==> src/rtl/neuron_pkg.sv <==
// -----------------------------------------------------------------------------
// neuron_pkg
// Shared types and sizing helpers for the neuron cell: the weighted-sum neuron
// upstream and the leaky integrate-and-fire stage (neuron_lif).
//   lif_state_t : IDLE (accepting sums) / REFRACT (refractory, not accepting)
//   i_size()    : width of the weighted sum, 2*n_size + b_size/2
// -----------------------------------------------------------------------------
package neuron_pkg;

    typedef enum logic [0:0] {
        IDLE    = 1'b0,
        REFRACT = 1'b1
    } lif_state_t;

    // Weighted-sum width: full product width plus headroom for accumulating
    // b_size products.
    function automatic int i_size(input int n_size, input int b_size);
        return 2 * n_size + b_size / 2;
    endfunction

endpackage

==> src/rtl/lif_update.sv <==
// -----------------------------------------------------------------------------
// lif_update
// Combinational membrane-potential update for the LIF stage.
//   potential : current membrane potential
//   sum_in    : incoming weighted sum (only added when accept is high)
//   threshold : firing threshold
//   accept    : a sum is consumed this cycle
//   leak_tick : apply one leak step (potential >> LEAK_SHIFT)
//   v_next    : potential - leak + sum, saturated to all-ones on overflow
//   fire      : accept && v_next >= threshold
// -----------------------------------------------------------------------------
module lif_update #(
    parameter int I_SIZE     = 80,
    parameter int LEAK_SHIFT = 4
) (
    input  logic [I_SIZE-1:0] potential,
    input  logic [I_SIZE-1:0] sum_in,
    input  logic [I_SIZE-1:0] threshold,
    input  logic              accept,
    input  logic              leak_tick,
    output logic [I_SIZE-1:0] v_next,
    output logic              fire
);

    logic [I_SIZE-1:0] leak_amt;
    logic [I_SIZE-1:0] leaked;
    logic [I_SIZE-1:0] add_amt;
    logic [I_SIZE:0]   sum_wide;

    always_comb begin
        leak_amt = leak_tick ? (potential >> LEAK_SHIFT) : '0;
        // leak_amt <= potential because LEAK_SHIFT >= 1, so this never underflows.
        leaked   = potential - leak_amt;
        add_amt  = accept ? sum_in : '0;
        // One extra bit catches the carry so the potential clamps instead of wrapping.
        sum_wide = {1'b0, leaked} + {1'b0, add_amt};
        v_next   = sum_wide[I_SIZE] ? '1 : sum_wide[I_SIZE-1:0];
        // Leak-only cycles can never fire.
        fire     = accept && (v_next >= threshold);
    end

endmodule

==> src/rtl/neuron_lif.sv <==
// -----------------------------------------------------------------------------
// neuron_lif
// Leaky integrate-and-fire stage fed by the weighted-sum neuron. Each accepted
// sum is added to the membrane potential (with an optional leak step in the
// same update); reaching the threshold emits a one-cycle spike, clears the
// potential and enters a refractory period of REFRAC_CYCLES cycles.
//
// Ports:
//   clk, rst     : clock (rising edge), asynchronous active-high reset
//   sum_valid    : sum_in is valid
//   sum_ready    : registered; high exactly while in IDLE (and out of reset)
//   sum_in       : unsigned weighted sum
//   threshold    : unsigned firing threshold, sampled on each update edge
//   leak_tick    : apply one leak step this cycle (ignored in REFRACT)
//   spike        : registered one-cycle spike pulse
//   potential    : registered membrane potential
//   spike_count  : spikes since reset, wraps modulo 2^CNT_SIZE
//   state        : debug view of the FSM state
//
// Handshake: a sum is transferred on a rising edge where sum_valid && sum_ready.
// sum_valid must not depend on sum_ready; once raised, sum_valid and sum_in
// stay stable until the transfer edge. While sum_ready is low nothing is
// consumed.
// -----------------------------------------------------------------------------
module neuron_lif
    import neuron_pkg::*;
#(
    parameter int N_SIZE        = 32,
    parameter int B_SIZE        = 32,
    parameter int I_SIZE        = i_size(N_SIZE, B_SIZE),
    parameter int LEAK_SHIFT    = 4,
    parameter int REFRAC_CYCLES = 3,
    parameter int CNT_SIZE      = 16
) (
    input  logic                clk,
    input  logic                rst,
    input  logic                sum_valid,
    output logic                sum_ready,
    input  logic [I_SIZE-1:0]   sum_in,
    input  logic [I_SIZE-1:0]   threshold,
    input  logic                leak_tick,
    output logic                spike,
    output logic [I_SIZE-1:0]   potential,
    output logic [CNT_SIZE-1:0] spike_count,
    output lif_state_t          state
);

    localparam int REFRAC_W = (REFRAC_CYCLES > 1) ? $clog2(REFRAC_CYCLES) : 1;
    // Counter load value; the counter counts down to 0 and the cycle it is 0
    // is the last refractory cycle.
    localparam logic [REFRAC_W-1:0] REFRAC_LOAD =
        (REFRAC_CYCLES > 0) ? REFRAC_W'(REFRAC_CYCLES - 1) : '0;

    logic [REFRAC_W-1:0] refrac_cnt;
    logic                accept;
    logic [I_SIZE-1:0]   v_next;
    logic                fire;

    // sum_ready is only ever high in IDLE, so it alone qualifies the transfer.
    assign accept = sum_valid && sum_ready;

    lif_update #(
        .I_SIZE     (I_SIZE),
        .LEAK_SHIFT (LEAK_SHIFT)
    ) u_update (
        .potential (potential),
        .sum_in    (sum_in),
        .threshold (threshold),
        .accept    (accept),
        .leak_tick (leak_tick),
        .v_next    (v_next),
        .fire      (fire)
    );

    always_ff @(posedge clk or posedge rst) begin
        if (rst) begin
            state       <= IDLE;
            refrac_cnt  <= '0;
            potential   <= '0;
            spike       <= 1'b0;
            spike_count <= '0;
            sum_ready   <= 1'b0;
        end else begin
            case (state)
                IDLE: begin
                    if (fire) begin
                        spike       <= 1'b1;
                        potential   <= '0;
                        spike_count <= spike_count + CNT_SIZE'(1);
                        if (REFRAC_CYCLES > 0) begin
                            state      <= REFRACT;
                            refrac_cnt <= REFRAC_LOAD;
                            sum_ready  <= 1'b0;
                        end else begin
                            sum_ready  <= 1'b1;
                        end
                    end else begin
                        spike     <= 1'b0;
                        potential <= v_next;
                        sum_ready <= 1'b1;
                    end
                end
                REFRACT: begin
                    spike     <= 1'b0;
                    potential <= '0;
                    if (refrac_cnt == '0) begin
                        state     <= IDLE;
                        sum_ready <= 1'b1;
                    end else begin
                        refrac_cnt <= refrac_cnt - REFRAC_W'(1);
                        sum_ready  <= 1'b0;
                    end
                end
                default: begin
                    state     <= IDLE;
                    spike     <= 1'b0;
                    sum_ready <= 1'b0;
                end
            endcase
        end
    end

endmodule

==> config.mk <==
export PLATFORM = ihp-sg13g2
export DESIGN_NAME = neuron_lif
export DESIGN_NICKNAME = d
export VERILOG_FILES = /design/src/rtl/neuron_pkg.sv /design/src/rtl/lif_update.sv /design/src/rtl/neuron_lif.sv
export SDC_FILE = /design/constraint.sdc
export NUM_CORES = 1
export LEC_CHECK = 0
export ABC_CLOCK_PERIOD_IN_PS = 5400
export BUFFER_PORTS_ARGS = -buffer_cell sg13g2_buf_2
export CAP_MARGIN = 40
export CORE_MARGIN = 22
export CORE_UTILIZATION = 64
export DETAILED_ROUTE_END_ITERATION = 16
export PLACE_DENSITY = 0.91
export SLEW_MARGIN = 0
export SYNTH_ARGS = -nofsm -noshare
export SYNTH_HDL_FRONTEND = slang
export SYNTH_SLANG_ARGS = --single-unit
export TNS_END_PERCENT = 1
==> constraint.sdc <==
create_clock -name clk -period 5.4 [get_ports clk]
set_clock_uncertainty 0.1 [all_clocks]
set_input_delay 0.27 -clock clk [delete_from_list [all_inputs] [get_ports clk]]
set_output_delay 0.27 -clock clk [all_outputs]
set_load 0.03 [all_outputs]
==> ihp-sg13g2_excerpts/config.mk <==
# From ihp-sg13g2/config.mk (excerpt)
# A value set with ?= is a default, which the design's own settings replace.
export DONT_USE_CELLS += \
sg13g2_lgcp_1 \
sg13g2_sighold \
sg13g2_slgcp_1 \
sg13g2_dfrbp_2
export CORE_MARGIN ?= 17.5
export PLACE_DENSITY ?= 0.65
export MIN_ROUTING_LAYER    ?= Metal2
export MAX_ROUTING_LAYER    ?= Metal5
==> ihp-sg13g2_excerpts/tech.lef <==
# From ihp-sg13g2/lef/sg13g2_tech.lef (excerpt)
LAYER Metal2
  TYPE ROUTING ;
  DIRECTION VERTICAL ;
  PITCH 0.48 ;
  WIDTH 0.20 ;
END Metal2
LAYER Metal3
  TYPE ROUTING ;
  DIRECTION HORIZONTAL ;
  PITCH 0.42 ;
  WIDTH 0.20 ;
END Metal3
LAYER Metal4
  TYPE ROUTING ;
  DIRECTION VERTICAL ;
  PITCH 0.48 ;
  WIDTH 0.20 ;
END Metal4
LAYER Metal5
  TYPE ROUTING ;
  DIRECTION HORIZONTAL ;
  PITCH 0.42 ;
  WIDTH 0.20 ;
END Metal5
# From ihp-sg13g2/lef/sg13g2_stdcell.lef (excerpt)
SITE CoreSite
  CLASS CORE ;
  SIZE 0.48 BY 3.78 ;
END CoreSite
==> ihp-sg13g2_excerpts/setRC.tcl <==
# From ihp-sg13g2/setRC.tcl (excerpt)
# Resistance in kohm and capacitance in pF, per um of wire. Final timing uses extracted values instead.
set_layer_rc -layer Metal2 -resistance 2.53519E-03 -capacitance 1.69121E-04
set_layer_rc -layer Metal3 -resistance 1.54329E-03 -capacitance 1.82832E-04
set_layer_rc -layer Metal4 -resistance 6.31424E-04 -capacitance 1.66454E-04
set_layer_rc -layer Metal5 -resistance 6.84051E-04 -capacitance 8.57431E-05
set_wire_rc -signal -resistance 2.07259E-03 -capacitance 1.73072E-04
set_wire_rc -clock -resistance 2.48603E-03 -capacitance 1.44812E-04
==> ihp-sg13g2_excerpts/cells.lib <==
/* Excerpt of the cell library that the flow read, with its values unchanged. Cells: for some kinds
   of gate, the type with the most total area after synthesis (run 1). Some cells of the worst setup
   path after layout (run 1) are included. Some of that path's arcs have their delay table, with
   only the index points near the path's slews and loads. Of an arc's conditions, only those that
   set its delay on the path are kept. The other tables are samples, cut to their first index
   points. Everything else is left out. */
/* ihp-sg13g2/lib/sg13g2_stdcell_typ_1p20V_25C.lib */
library (sg13g2_stdcell_typ_1p20V_25C) {
  delay_model : table_lookup;
  capacitive_load_unit (1,pf);
  leakage_power_unit : "1pW";
  time_unit : "1ns";
  voltage_unit : "1V";
  nom_temperature : 25;
  nom_voltage : 1.2;
  operating_conditions (sg13g2_stdcell_typ_1p20V_25C) {
    process : 1;
    temperature : 25;
    voltage : 1.2;
  }
  power_lut_template (POWER_7x7ds1) {
    variable_1 : input_transition_time;
    variable_2 : total_output_net_capacitance;
  }
  lu_table_template (TIMING_DELAY_7x7ds1) {
    variable_1 : input_net_transition;
    variable_2 : total_output_net_capacitance;
  }
  power_lut_template (passive_POWER_7x1ds1) {
    variable_1 : input_transition_time;
  }
  cell (sg13g2_a221oi_1) {
    area : 14.5152;
    pin (Y) {
      direction : "output";
      function : "!((A1*A2)+(B1*B2)+C1)";
      max_capacitance : 0.3;
      timing () {
        related_pin : "B2";
        timing_sense : negative_unate;
        timing_type : combinational;
        when : "(A1 * !A2 * B1 * !C1)";
        cell_fall (TIMING_DELAY_7x7ds1) {
          index_1 ("0.0186, 0.0966, 0.174, 0.3294");
          index_2 ("0.001, 0.0234");
          values ( \
            "0.0498867, 0.144557", \
            "0.0800068, 0.18212", \
            "0.100425, 0.214726", \
            "0.129374, 0.268733" \
          );
        }
      }
    }
    pin (A1) {
      direction : "input";
      capacitance : 0.00296655;
    }
    pin (A2) {
      direction : "input";
      capacitance : 0.00300247;
    }
    pin (B1) {
      direction : "input";
      capacitance : 0.00292453;
    }
    pin (B2) {
      direction : "input";
      capacitance : 0.00302059;
    }
    pin (C1) {
      direction : "input";
      capacitance : 0.0028559;
    }
  }
  cell (sg13g2_and4_1) {
    area : 14.5152;
    pin (X) {
      direction : "output";
      function : "(A*B*C*D)";
      max_capacitance : 0.3;
      timing () {
        related_pin : "A";
        timing_sense : positive_unate;
        timing_type : combinational;
        cell_fall (TIMING_DELAY_7x7ds1) {
          index_1 ("0.0966, 0.174");
          index_2 ("0.001, 0.0234, 0.039, 0.0648");
          values ( \
            "0.0992837, 0.157571, 0.192563, 0.249784", \
            "0.12202, 0.182192, 0.217401, 0.274805" \
          );
        }
      }
    }
    pin (A) {
      direction : "input";
      capacitance : 0.00236977;
    }
    pin (B) {
      direction : "input";
      capacitance : 0.00249579;
    }
    pin (C) {
      direction : "input";
      capacitance : 0.00249119;
    }
    pin (D) {
      direction : "input";
      capacitance : 0.00249915;
    }
  }
  cell (sg13g2_buf_1) {
    area : 7.2576;
    pin (X) {
      direction : "output";
      function : "A";
      max_capacitance : 0.3;
      timing () {
        related_pin : "A";
        timing_sense : positive_unate;
        timing_type : combinational;
        cell_fall (TIMING_DELAY_7x7ds1) {
          index_1 ("0.0186, 0.0966");
          index_2 ("0.001, 0.0234, 0.039");
          values ( \
            "0.0526983, 0.107891, 0.142774", \
            "0.0854813, 0.142136, 0.177085" \
          );
        }
      }
    }
    pin (A) {
      direction : "input";
      capacitance : 0.00226339;
    }
  }
  cell (sg13g2_dfrbpq_1) {
    area : 48.9888;
    cell_leakage_power : 510.516;
    pin (Q) {
      direction : "output";
      function : "IQ";
      max_capacitance : 0.3;
    }
    pin (CLK) {
      direction : "input";
      capacitance : 0.00276968;
      internal_power () {
        rise_power (passive_POWER_7x1ds1) {
          index_1 ("0.0186, 0.0966");
          values ( \
            "0.0110468, 0.0106605" \
          );
        }
      }
    }
    pin (D) {
      direction : "input";
      capacitance : 0.00141962;
    }
    pin (RESET_B) {
      direction : "input";
      capacitance : 0.00508666;
    }
    ff (IQ,IQN) {
      clear : "RESET_B'";
      clocked_on : "CLK";
      next_state : "D";
    }
  }
  cell (sg13g2_mux2_1) {
    area : 18.144;
    pin (X) {
      direction : "output";
      function : "(!S*A0)+(S*A1)";
      max_capacitance : 0.3;
      timing () {
        related_pin : "S";
        timing_sense : positive_unate;
        timing_type : combinational;
        when : "(!A0 * A1)";
        cell_rise (TIMING_DELAY_7x7ds1) {
          index_1 ("0.0186, 0.0966, 0.174");
          index_2 ("0.001, 0.0234");
          values ( \
            "0.0808728, 0.150152", \
            "0.113414, 0.183284", \
            "0.136715, 0.207691" \
          );
        }
      }
    }
    pin (A0) {
      direction : "input";
      capacitance : 0.00278055;
    }
    pin (A1) {
      direction : "input";
      capacitance : 0.00288461;
    }
    pin (S) {
      direction : "input";
      capacitance : 0.00505031;
    }
  }
  cell (sg13g2_nand2_1) {
    area : 7.2576;
    cell_leakage_power : 81.2456;
    pin (Y) {
      direction : "output";
      function : "!(A*B)";
      max_capacitance : 0.3;
    }
    pin (A) {
      direction : "input";
      capacitance : 0.00288593;
    }
    pin (B) {
      direction : "input";
      capacitance : 0.00297812;
    }
  }
  cell (sg13g2_nand3_1) {
    area : 9.072;
    pin (Y) {
      direction : "output";
      function : "!(A*B*C)";
      max_capacitance : 0.3;
      timing () {
        related_pin : "B";
        timing_sense : negative_unate;
        timing_type : combinational;
        cell_fall (TIMING_DELAY_7x7ds1) {
          index_1 ("0.0186, 0.0966");
          index_2 ("0.001, 0.0234");
          values ( \
            "0.0533148, 0.188643", \
            "0.0793009, 0.223065" \
          );
        }
      }
    }
    pin (A) {
      direction : "input";
      capacitance : 0.00287977;
    }
    pin (B) {
      direction : "input";
      capacitance : 0.00300949;
    }
    pin (C) {
      direction : "input";
      capacitance : 0.00297917;
    }
  }
  cell (sg13g2_o21ai_1) {
    area : 9.072;
    cell_leakage_power : 126.64;
    pin (Y) {
      direction : "output";
      function : "!((A1+A2)*B1)";
      max_capacitance : 0.3;
      timing () {
        related_pin : "A2";
        timing_sense : negative_unate;
        timing_type : combinational;
        cell_rise (TIMING_DELAY_7x7ds1) {
          index_1 ("0.0186, 0.0966, 0.174");
          index_2 ("0.001, 0.0234, 0.039");
          values ( \
            "0.0584838, 0.216364, 0.323736", \
            "0.0878974, 0.251992, 0.359716", \
            "0.108542, 0.286795, 0.394957" \
          );
        }
      }
      internal_power () {
        related_pin : "B1";
        rise_power (POWER_7x7ds1) {
          index_1 ("0.0186, 0.0966");
          index_2 ("0.001, 0.0234, 0.039");
          values ( \
            "0.00172614, 0.00224959, 0.00224182", \
            "0.00156982, 0.00200902, 0.00204874" \
          );
        }
      }
    }
    pin (A1) {
      direction : "input";
      capacitance : 0.00337155;
    }
    pin (A2) {
      direction : "input";
      capacitance : 0.0033406;
    }
    pin (B1) {
      direction : "input";
      capacitance : 0.00320963;
    }
  }
  cell (sg13g2_xnor2_1) {
    area : 14.5152;
    cell_leakage_power : 194.767;
    pin (Y) {
      direction : "output";
      function : "!(A^B)";
      max_capacitance : 0.3;
      timing () {
        related_pin : "B";
        timing_sense : non_unate;
        timing_type : combinational;
        cell_rise (TIMING_DELAY_7x7ds1) {
          index_1 ("0.0966, 0.174");
          index_2 ("0.001, 0.0234");
          values ( \
            "0.0754391, 0.216223", \
            "0.0931871, 0.250497" \
          );
        }
      }
    }
    pin (A) {
      direction : "input";
      capacitance : 0.00562179;
    }
    pin (B) {
      direction : "input";
      capacitance : 0.00508831;
    }
  }
}
======== Cells and area after synthesis (run 1), for the excerpt's cell types ========
cells by type
  cell              count  area (µm²)
  dfrbpq_1          101    4947.9
  o21ai_1           449    4073.3
  xnor2_1           262    3803.0
  nand2_1           407    2953.8
  buf_1             320    2322.4
  nand3_1           149    1351.7
  a221oi_1          59     856.4
  and4_1            23     333.8
  mux2_1            18     326.6
  other types (33)  2256   22637.3
  total             4044   43606.3

======== Cell delays on the worst setup path of the routed design (run 1) ========
Extracted parasitics: loads include the wires, and delays are computed at the effective capacitance, not at the whole load.
launch
  path kind ............................... register -> register
  clock arrival at the launching flip-flop .. 0.2982 ns
arc by arc
  cell               arc       transitions   wire delay to the input (ns)  input transition (ns)  fanout  output load (pF)  cell delay (ns)
  dfrbpq_2           CLK to Q  rise to fall  0.0000                        0.0293                 7       0.0376            0.2209
  nor2b_2            B_N to Y  fall to fall  0.0013                        0.0704                 4       0.0208            0.1204
  buf_1              A to X    fall to fall  0.0004                        0.0543                 1       0.0109            0.0922
  o21ai_1            A2 to Y   fall to rise  0.0002                        0.0429                 4       0.0250            0.2380
  nand4_1            C to Y    rise to fall  0.0006                        0.2706                 2       0.0108            0.2276
  and4_1             A to X    fall to fall  0.0001                        0.1685                 3       0.0311            0.1972
  a21oi_1            B1 to Y   fall to rise  0.0006                        0.1049                 2       0.0230            0.2137
  a21o_1             A2 to X   rise to rise  0.0007                        0.2134                 2       0.0223            0.2204
  mux2_1             S to X    rise to rise  0.0004                        0.1034                 1       0.0145            0.1575
  nand3_1            B to Y    rise to fall  0.0003                        0.0772                 2       0.0148            0.1602
  nand2_1            B to Y    fall to rise  0.0002                        0.1463                 2       0.0143            0.1172
  nand3_1            A to Y    rise to fall  0.0003                        0.0913                 2       0.0096            0.1241
  [... 15 more ...]  --        --            --                            --                     --      --                --
  and2_1             A to X    fall to fall  0.0001                        0.1206                 1       0.0053            0.1075
  a221oi_1           B1 to Y   fall to rise  0.0000                        0.0295                 2       0.0139            0.2149
  a221oi_1           B1 to Y   rise to fall  0.0001                        0.2322                 1       0.0102            0.1633
  o21ai_1            A2 to Y   fall to rise  0.0002                        0.1279                 1       0.0120            0.1794
  a221oi_1           B2 to Y   rise to fall  0.0002                        0.1584                 1       0.0102            0.1422
  a21oi_2            A2 to Y   fall to rise  0.0001                        0.1258                 1       0.0154            0.1298
  o21ai_1            A1 to Y   rise to fall  0.0005                        0.0934                 2       0.0098            0.1127
  buf_2              A to X    fall to fall  0.0001                        0.0836                 3       0.0303            0.1306
  a21oi_2            A1 to Y   fall to rise  0.0014                        0.0596                 3       0.0097            0.0822
  buf_2              A to X    rise to rise  0.0001                        0.0782                 4       0.0216            0.1164
  nand4_1            C to Y    rise to fall  0.0004                        0.0551                 1       0.0059            0.1303
  xnor2_1            B to Y    fall to rise  0.0000                        0.1176                 1       0.0089            0.1316
at the end point
  arrival time ............................ 6.2352 ns
  data required time ...................... 5.4742 ns
  path slack .............................. -0.7610 ns

==> out/metrics.yaml, run 1 <==
setup_path:
  critPathMaxStageDelay_ns: 0.24
  slowest_stage: "o21ai_1"
  crit_type: "flip-flop to flip-flop"
  crit_fanout: 8
  end_kind: "flip-flop"
  cp.arrival_ns: 6.24
  reg2reg_slack_ns: -0.76
  required_ns: 5.47
  critPathLaunchType: "flip-flop"
run_status:
  violations: "max-fanout violations, negative setup slack"
  status: "complete, but fails checks"
sta:
  fmax_ghz: 0.162
  tightestPinTransition_ns: 0.466
  rsz0062_at_grt: "true"
  hold_viol: 0
  tns_ns: -67.43
  max-slew-margin-rel_pct: 81.4
  final-max-slew-violation-count: 0
  fin_crit_ns: 6.16
  drv_fanout: 1
  fin_ws_ns: -0.761
  setup-violations-final: 101
  period_share_pct: 114
synth:
  ys.flop_type: "dfrbpq_1"
  syn_nets: 4208
  avgSynthCellArea_um2: 10.8
  syn_inst: 4044
  ys_top_cells_by_count: "o21ai_1, nand2_1, buf_1, nor2_1, a21oi_1"
  yosysUniqueCellTypes: 42
  synth-seq-cells: 101
  yosysWarningCount: 1
  syn_area_um2: 43600
  ys_seq_area_share_pct: 11.3
  yosys.area.top_type: "dfrbpq_1"
  synthTopCellsByArea: "dfrbpq_1, o21ai_1, xnor2_1"
  yosysMostFrequentCell: "o21ai_1"
  synth_top_area_share_pct: 11.3
routing:
  drtAntennaViolNets: 0
  drt-wirelength-per-cell_um: 35.4
  drcViolationCount: 0
  drt_first_pass_iters: 9
  drtIter0Drc: 6510
  vias: 39000
  viasPerCell: 7.90
  drt-total-wl_mm: 175
floorplan:
  die_y_um: 305
  rows: 68
  die-area_um2: 93000
  tap_cells: 0
  coreArea_um2: 67000
  start_util_pct: 65.1
  io_pins: 263
  die_x_um: 305
cts:
  clockBufferDepth: 2
  clk_latency_ns: 0.32
  cts.reportedPaths.clkPinSlew_ns: 0.03
  cts-htree-levels: 4
  tritoncts: "done"
  ctsHoldBuffers: 0
  cts-buffers-inserted: 17
  cts.sinks: 101
  cts-root-buf: "buf_8"
place:
  dp_hpwl_mm: 109
  finalWeightedCongestion: 0.593
  port_buffers: 262
grt:
  grt_pass1_wl_mm: 222
  antenna_found_initial: 0
  grt_pass1_vias: 31800
  grt_max_degree: 17
  grt-ovfl-total: 0
  grt_usage_pct: 20.0
cells_and_area:
  fillers: 2503
  utilization_pct: 76.8
  nets: 5094
  n_antenna_cell: 0
  syn_to_final_growth_pct: 18.1
  regArea_um2: 5010
  multi_input_area_um2: 32400
  drive_gt1_share_pct: 14.9
min_path:
  hold_class: "primary input to async pin"
job:
  drv_cap: 0
[logic make-up after synthesis]
group	after synthesis	share of synthesized area [%]
DFF	101	11.3
AOI/OAI and AO/OA	1082	25.2
xor gates and xnor gates	355	11.8
buffers and inverters	746	15.2
and+or+nand+nor	1742	35.6
muxes	18	0.749
[registers in the layout, indices dropped and copies added, names as in the netlist]
register,count
state,1
spike_count,16
refrac_cnt,2
sum_ready,1
spike,1
potential,80
[metal layers]
| metal | wire length (um) | track usage, % | vias up |
|---|---|---|---|
| Metal1 | - | - | 15400 |
| Metal2 | 59700 | 46.1 | 16500 |
| Metal5 | 5120 | 0.261 | - |
| Metal3 | 62300 | 28.4 | 6123 |
| Metal4 | 47900 | 7.99 | 1008 |
[final cells by class]
type                    instances  area share [%]
clock buffers                  17            1.46
inverters                     201            2.19
flip-flops and latches        101            9.74
multi-input cells            3197            62.9
clock inverters                11           0.116
repair buffers               1412            23.6
[through the flow]
step / hold WS [ns] / worst slack (ns) / instances / instance area, um2
2_1_floorplan: 0.173 / 0.434 / 4044 / 43600
3_3_place_gp: 0.171 / -0.201 / 4683 / 48000
3_5_place_dp: 0.172 / -0.439 / 4683 / 48000
4_1_cts: 0.151 / 0.0382 / 4831 / 50100
5_1_grt: 0.136 / -0.808 / 4939 / 51500
6_report: 0.187 / -0.761 / 4939 / 51500
[final timing paths]
| kind | start | end | cells after the start |
|---|---|---|---|
| worst max-delay path | potential[13]$_DFF_PP0_ | spike_count[11]$_DFFE_PP0P_ | 38 |
| worst min-delay path | rst | spike_count[8]$_DFFE_PP0P_ | 2 |
| worst max register to register | potential[13]$_DFF_PP0_ | spike_count[11]$_DFFE_PP0P_ | 38 |
| worst min register to register | spike_count[6]$_DFFE_PP0P_ | spike_count[6]$_DFFE_PP0P_ | 1 |
| max in group asynchronous | rst | potential[34]$_DFF_PP0_ | 6 |
| min in group clk | sum_in[0] | potential[0]$_DFF_PP0_ | 4 |
[timing repair]
item                                    CTS  global route
endpoints found under the setup margin  101           101
pin swaps                               105           161
setup buffers                           121           110
gates resized for setup                 114           119
[cells in the final DEF (no fill, tap or decap), drive strengths merged]
cell type,instances
nand2b,106
nor4,39
nand2,414
inv,212
nor2b,135
nor2,345
mux2,18
or2,91
a22oi,122
or3,27
dfrbpq,101
o21ai,449
a21o,114
buf,1429
a21oi,338
nand4,75
and4,23
nand3b,34
xnor2,262
and2,160
nand3,149
a221oi,59
xor2,93
or4,20
and3,46
nor3,78
[worst max-delay path, delay by kind of cell, from the launching register on]
family	cells	cell delay [ns]
simple gates	14	2.18
compound gates	15	2.42
xor+xnor	1	0.13
flops	1	0.22
mux	1	0.16
buf+inv	7	0.80
Power of run 1 is left out: the tool's default activity adds up to more than one toggle a clock period on the data nets, which glitch-free logic cannot reach.
==> inputs of run 2 (changes only) <==
--- a/config.mk
+++ b/config.mk
@@ -9,9 +9,9 @@
 export BUFFER_PORTS_ARGS = -buffer_cell sg13g2_buf_2
 export CAP_MARGIN = 40
 export CORE_MARGIN = 22
-export CORE_UTILIZATION = 64
+export CORE_UTILIZATION = 58
 export DETAILED_ROUTE_END_ITERATION = 16
-export PLACE_DENSITY = 0.91
+export PLACE_DENSITY_LB_ADDON = 0.08
 export SLEW_MARGIN = 0
 export SYNTH_ARGS = -nofsm -noshare
 export SYNTH_HDL_FRONTEND = slang
==> run 2 against run 1 <==
The run still ends with max-fanout violations, negative setup slack unresolved. Cell count up 3.5%. Critical path depth up 11. Wire length down 25%. Critical path type unchanged. Largest cell class unchanged. Highest routed layer unchanged.
==> out/metrics.yaml, run 2 (synthesis gave the netlist of run 1 again) <==
grt:
  grt-ovfl-total: 0
  grt_pass1_vias: 29600
  antenna_found_initial: 0
  grt_usage_pct: 16.0
  grt_max_degree: 17
  grt_pass1_wl_mm: 197
setup_path:
  reg2reg_slack_ns: -0.27
  path_common_cell: "buf_1"
  critPathMaxStageDelay_ns: 0.29
  end_kind: "flip-flop"
  timing.rr.start: "potential[10]$_DFF_PP0_"
  required_ns: 5.49
  slowest_stage: "or4_1"
  crit_type: "flip-flop to flip-flop"
  critPathLaunchType: "flip-flop"
  reg2reg_depth: 49
  r2r-end: "potential[44]$_DFF_PP0_"
  cp.arrival_ns: 5.76
  crit_fanout: 7
routing:
  vias: 32800
  drt_first_pass_iters: 5
  drt-total-wl_mm: 132
  drt-wirelength-per-cell_um: 25.8
  viasPerCell: 6.41
  drcViolationCount: 0
  drtAntennaViolNets: 0
  drtIter0Drc: 2721
place:
  pre_cts_slack_ns: -0.586
  port_buffers: 262
  finalWeightedCongestion: 0.606
  dp_hpwl_mm: 111
  dpl-instance-area_um2: 50000
sta:
  period_share_pct: 105
  max-slew-margin-rel_pct: 86.3
  rsz0062_at_grt: "true"
  tightestPinTransition_ns: 0.343
  fmax_ghz: 0.176
  hold_viol: 0
  fin_ws_ns: -0.270
  final-max-slew-violation-count: 0
  setup-violations-final: 45
  holdWs_ns: 0.179
  drv_fanout: 1
  fin_crit_ns: 5.67
cells_and_area:
  drive_gt1_share_pct: 13.8
  layout_commonest_cell: "buf_1"
  syn_to_final_growth_pct: 20.7
  reg.largest.list: "potential x80, spike_count x16, refrac_cnt x2"
  largest_register_ffs: 80
  nets: 5269
  fillers: 4067
  n_antenna_cell: 0
  largest-register: "potential"
  finish.instance_area_um2: 52600
  mostFrequentLayoutCells: "buf_1, o21ai_1, nand2_1"
floorplan:
  die_x_um: 318
  die_y_um: 318
  die-area_um2: 101000
  start_util_pct: 58.5
  coreArea_um2: 74600
  rows: 72
  tap_cells: 0
  io_pins: 263
cts:
  cts.sinks: 101
  cts-root-buf: "buf_8"
  clk_latency_ns: 0.31
  cts-htree-levels: 4
  tritoncts: "done"
  cts-buffers-inserted: 17
  clockBufferDepth: 2
  cts.reportedPaths.clkPinSlew_ns: 0.03
job:
  drv_cap: 0
min_path:
  hp-start: "spike_count[15]$_DFFE_PP0P_"
  hold_path_depth: 1
  hold_class: "flip-flop to flip-flop"
  whs_endpoint: "spike_count[15]$_DFFE_PP0P_"
run_status:
  violations: "max-fanout violations, negative setup slack"
  status: "complete, but fails checks"
run 2: cell types whose count changed in the layout (fill, tap and decap cells not counted), sizes merged:
cell,previous run,this run
buf,1429,1604
run 2: worst max-delay path by stage:
stage | from | end | slack [ns] | depth (start not counted)
4_1_cts | potential[0]$_DFF_PP0_ | potential[2]$_DFF_PP0_ | 0.003 | 40
6_report | potential[10]$_DFF_PP0_ | potential[44]$_DFF_PP0_ | -0.27 | 49
3_5_place_dp | leak_tick | spike_count[11]$_DFFE_PP0P_ | -0.59 | 40
3_3_place_gp | leak_tick | spike_count[11]$_DFFE_PP0P_ | -0.50 | 40
2_1_floorplan | potential[0]$_DFF_PP0_ | potential[46]$_DFF_PP0_ | 0.43 | 46
5_1_grt | potential[32]$_DFF_PP0_ | potential[44]$_DFF_PP0_ | -0.55 | 50
run 2: timing repair:
item	4_1_cts	5_1_grt
setup buffers	20	118
pin swaps	38	155
hold buffers	0	0
gates resized for setup	34	146
endpoints found under the setup margin	100	101
run 2: cell type report:
| class | count | area [um2] | area share, % |
|---|---|---|---|
| repair buffers | 1587 | 13300 | 25.3 |
| inverters | 201 | 1120 | 2.14 |
| flip-flops and latches | 101 | 4990 | 9.49 |
| multi-input cells | 3197 | 32400 | 61.6 |
| clock buffers | 17 | 749 | 1.42 |
| clock inverters | 11 | 59.9 | 0.114 |
run 2: metrics by stage:
step | setup TNS, ns | util, % | instances
CTS | 0 | 68.5 | 4999
finish | -0.841 | 70.5 | 5114
global placement | -33.42 | 67.0 | 4951
global route | -27.40 | 70.5 | 5114
floorplan | 0 | - | 4044
detailed placement | -44.62 | 67.0 | 4951
run 2: layer usage:
metal,routed length (um),vias to the layer above,share of wire [%],GRT usage [%]
Metal1,-,15700,-,-
Metal2,60900,14900,46,39.6
Metal3,56100,2135,43,24.5
Metal4,14500,39,11,1.78
Metal5,233,-,0.18,0.0536
run 2: critical path, delay by kind of cell (launching register included):
kind                   cells  cell delay, ns
buffers and inverters     30            2.55
AND/OR/NAND/NOR           12            1.76
AO/OA/AOI/OAI              6            0.65
XOR/XNOR                   1            0.25
flip-flops                 1            0.24
Power of run 2 is left out for the same reason.
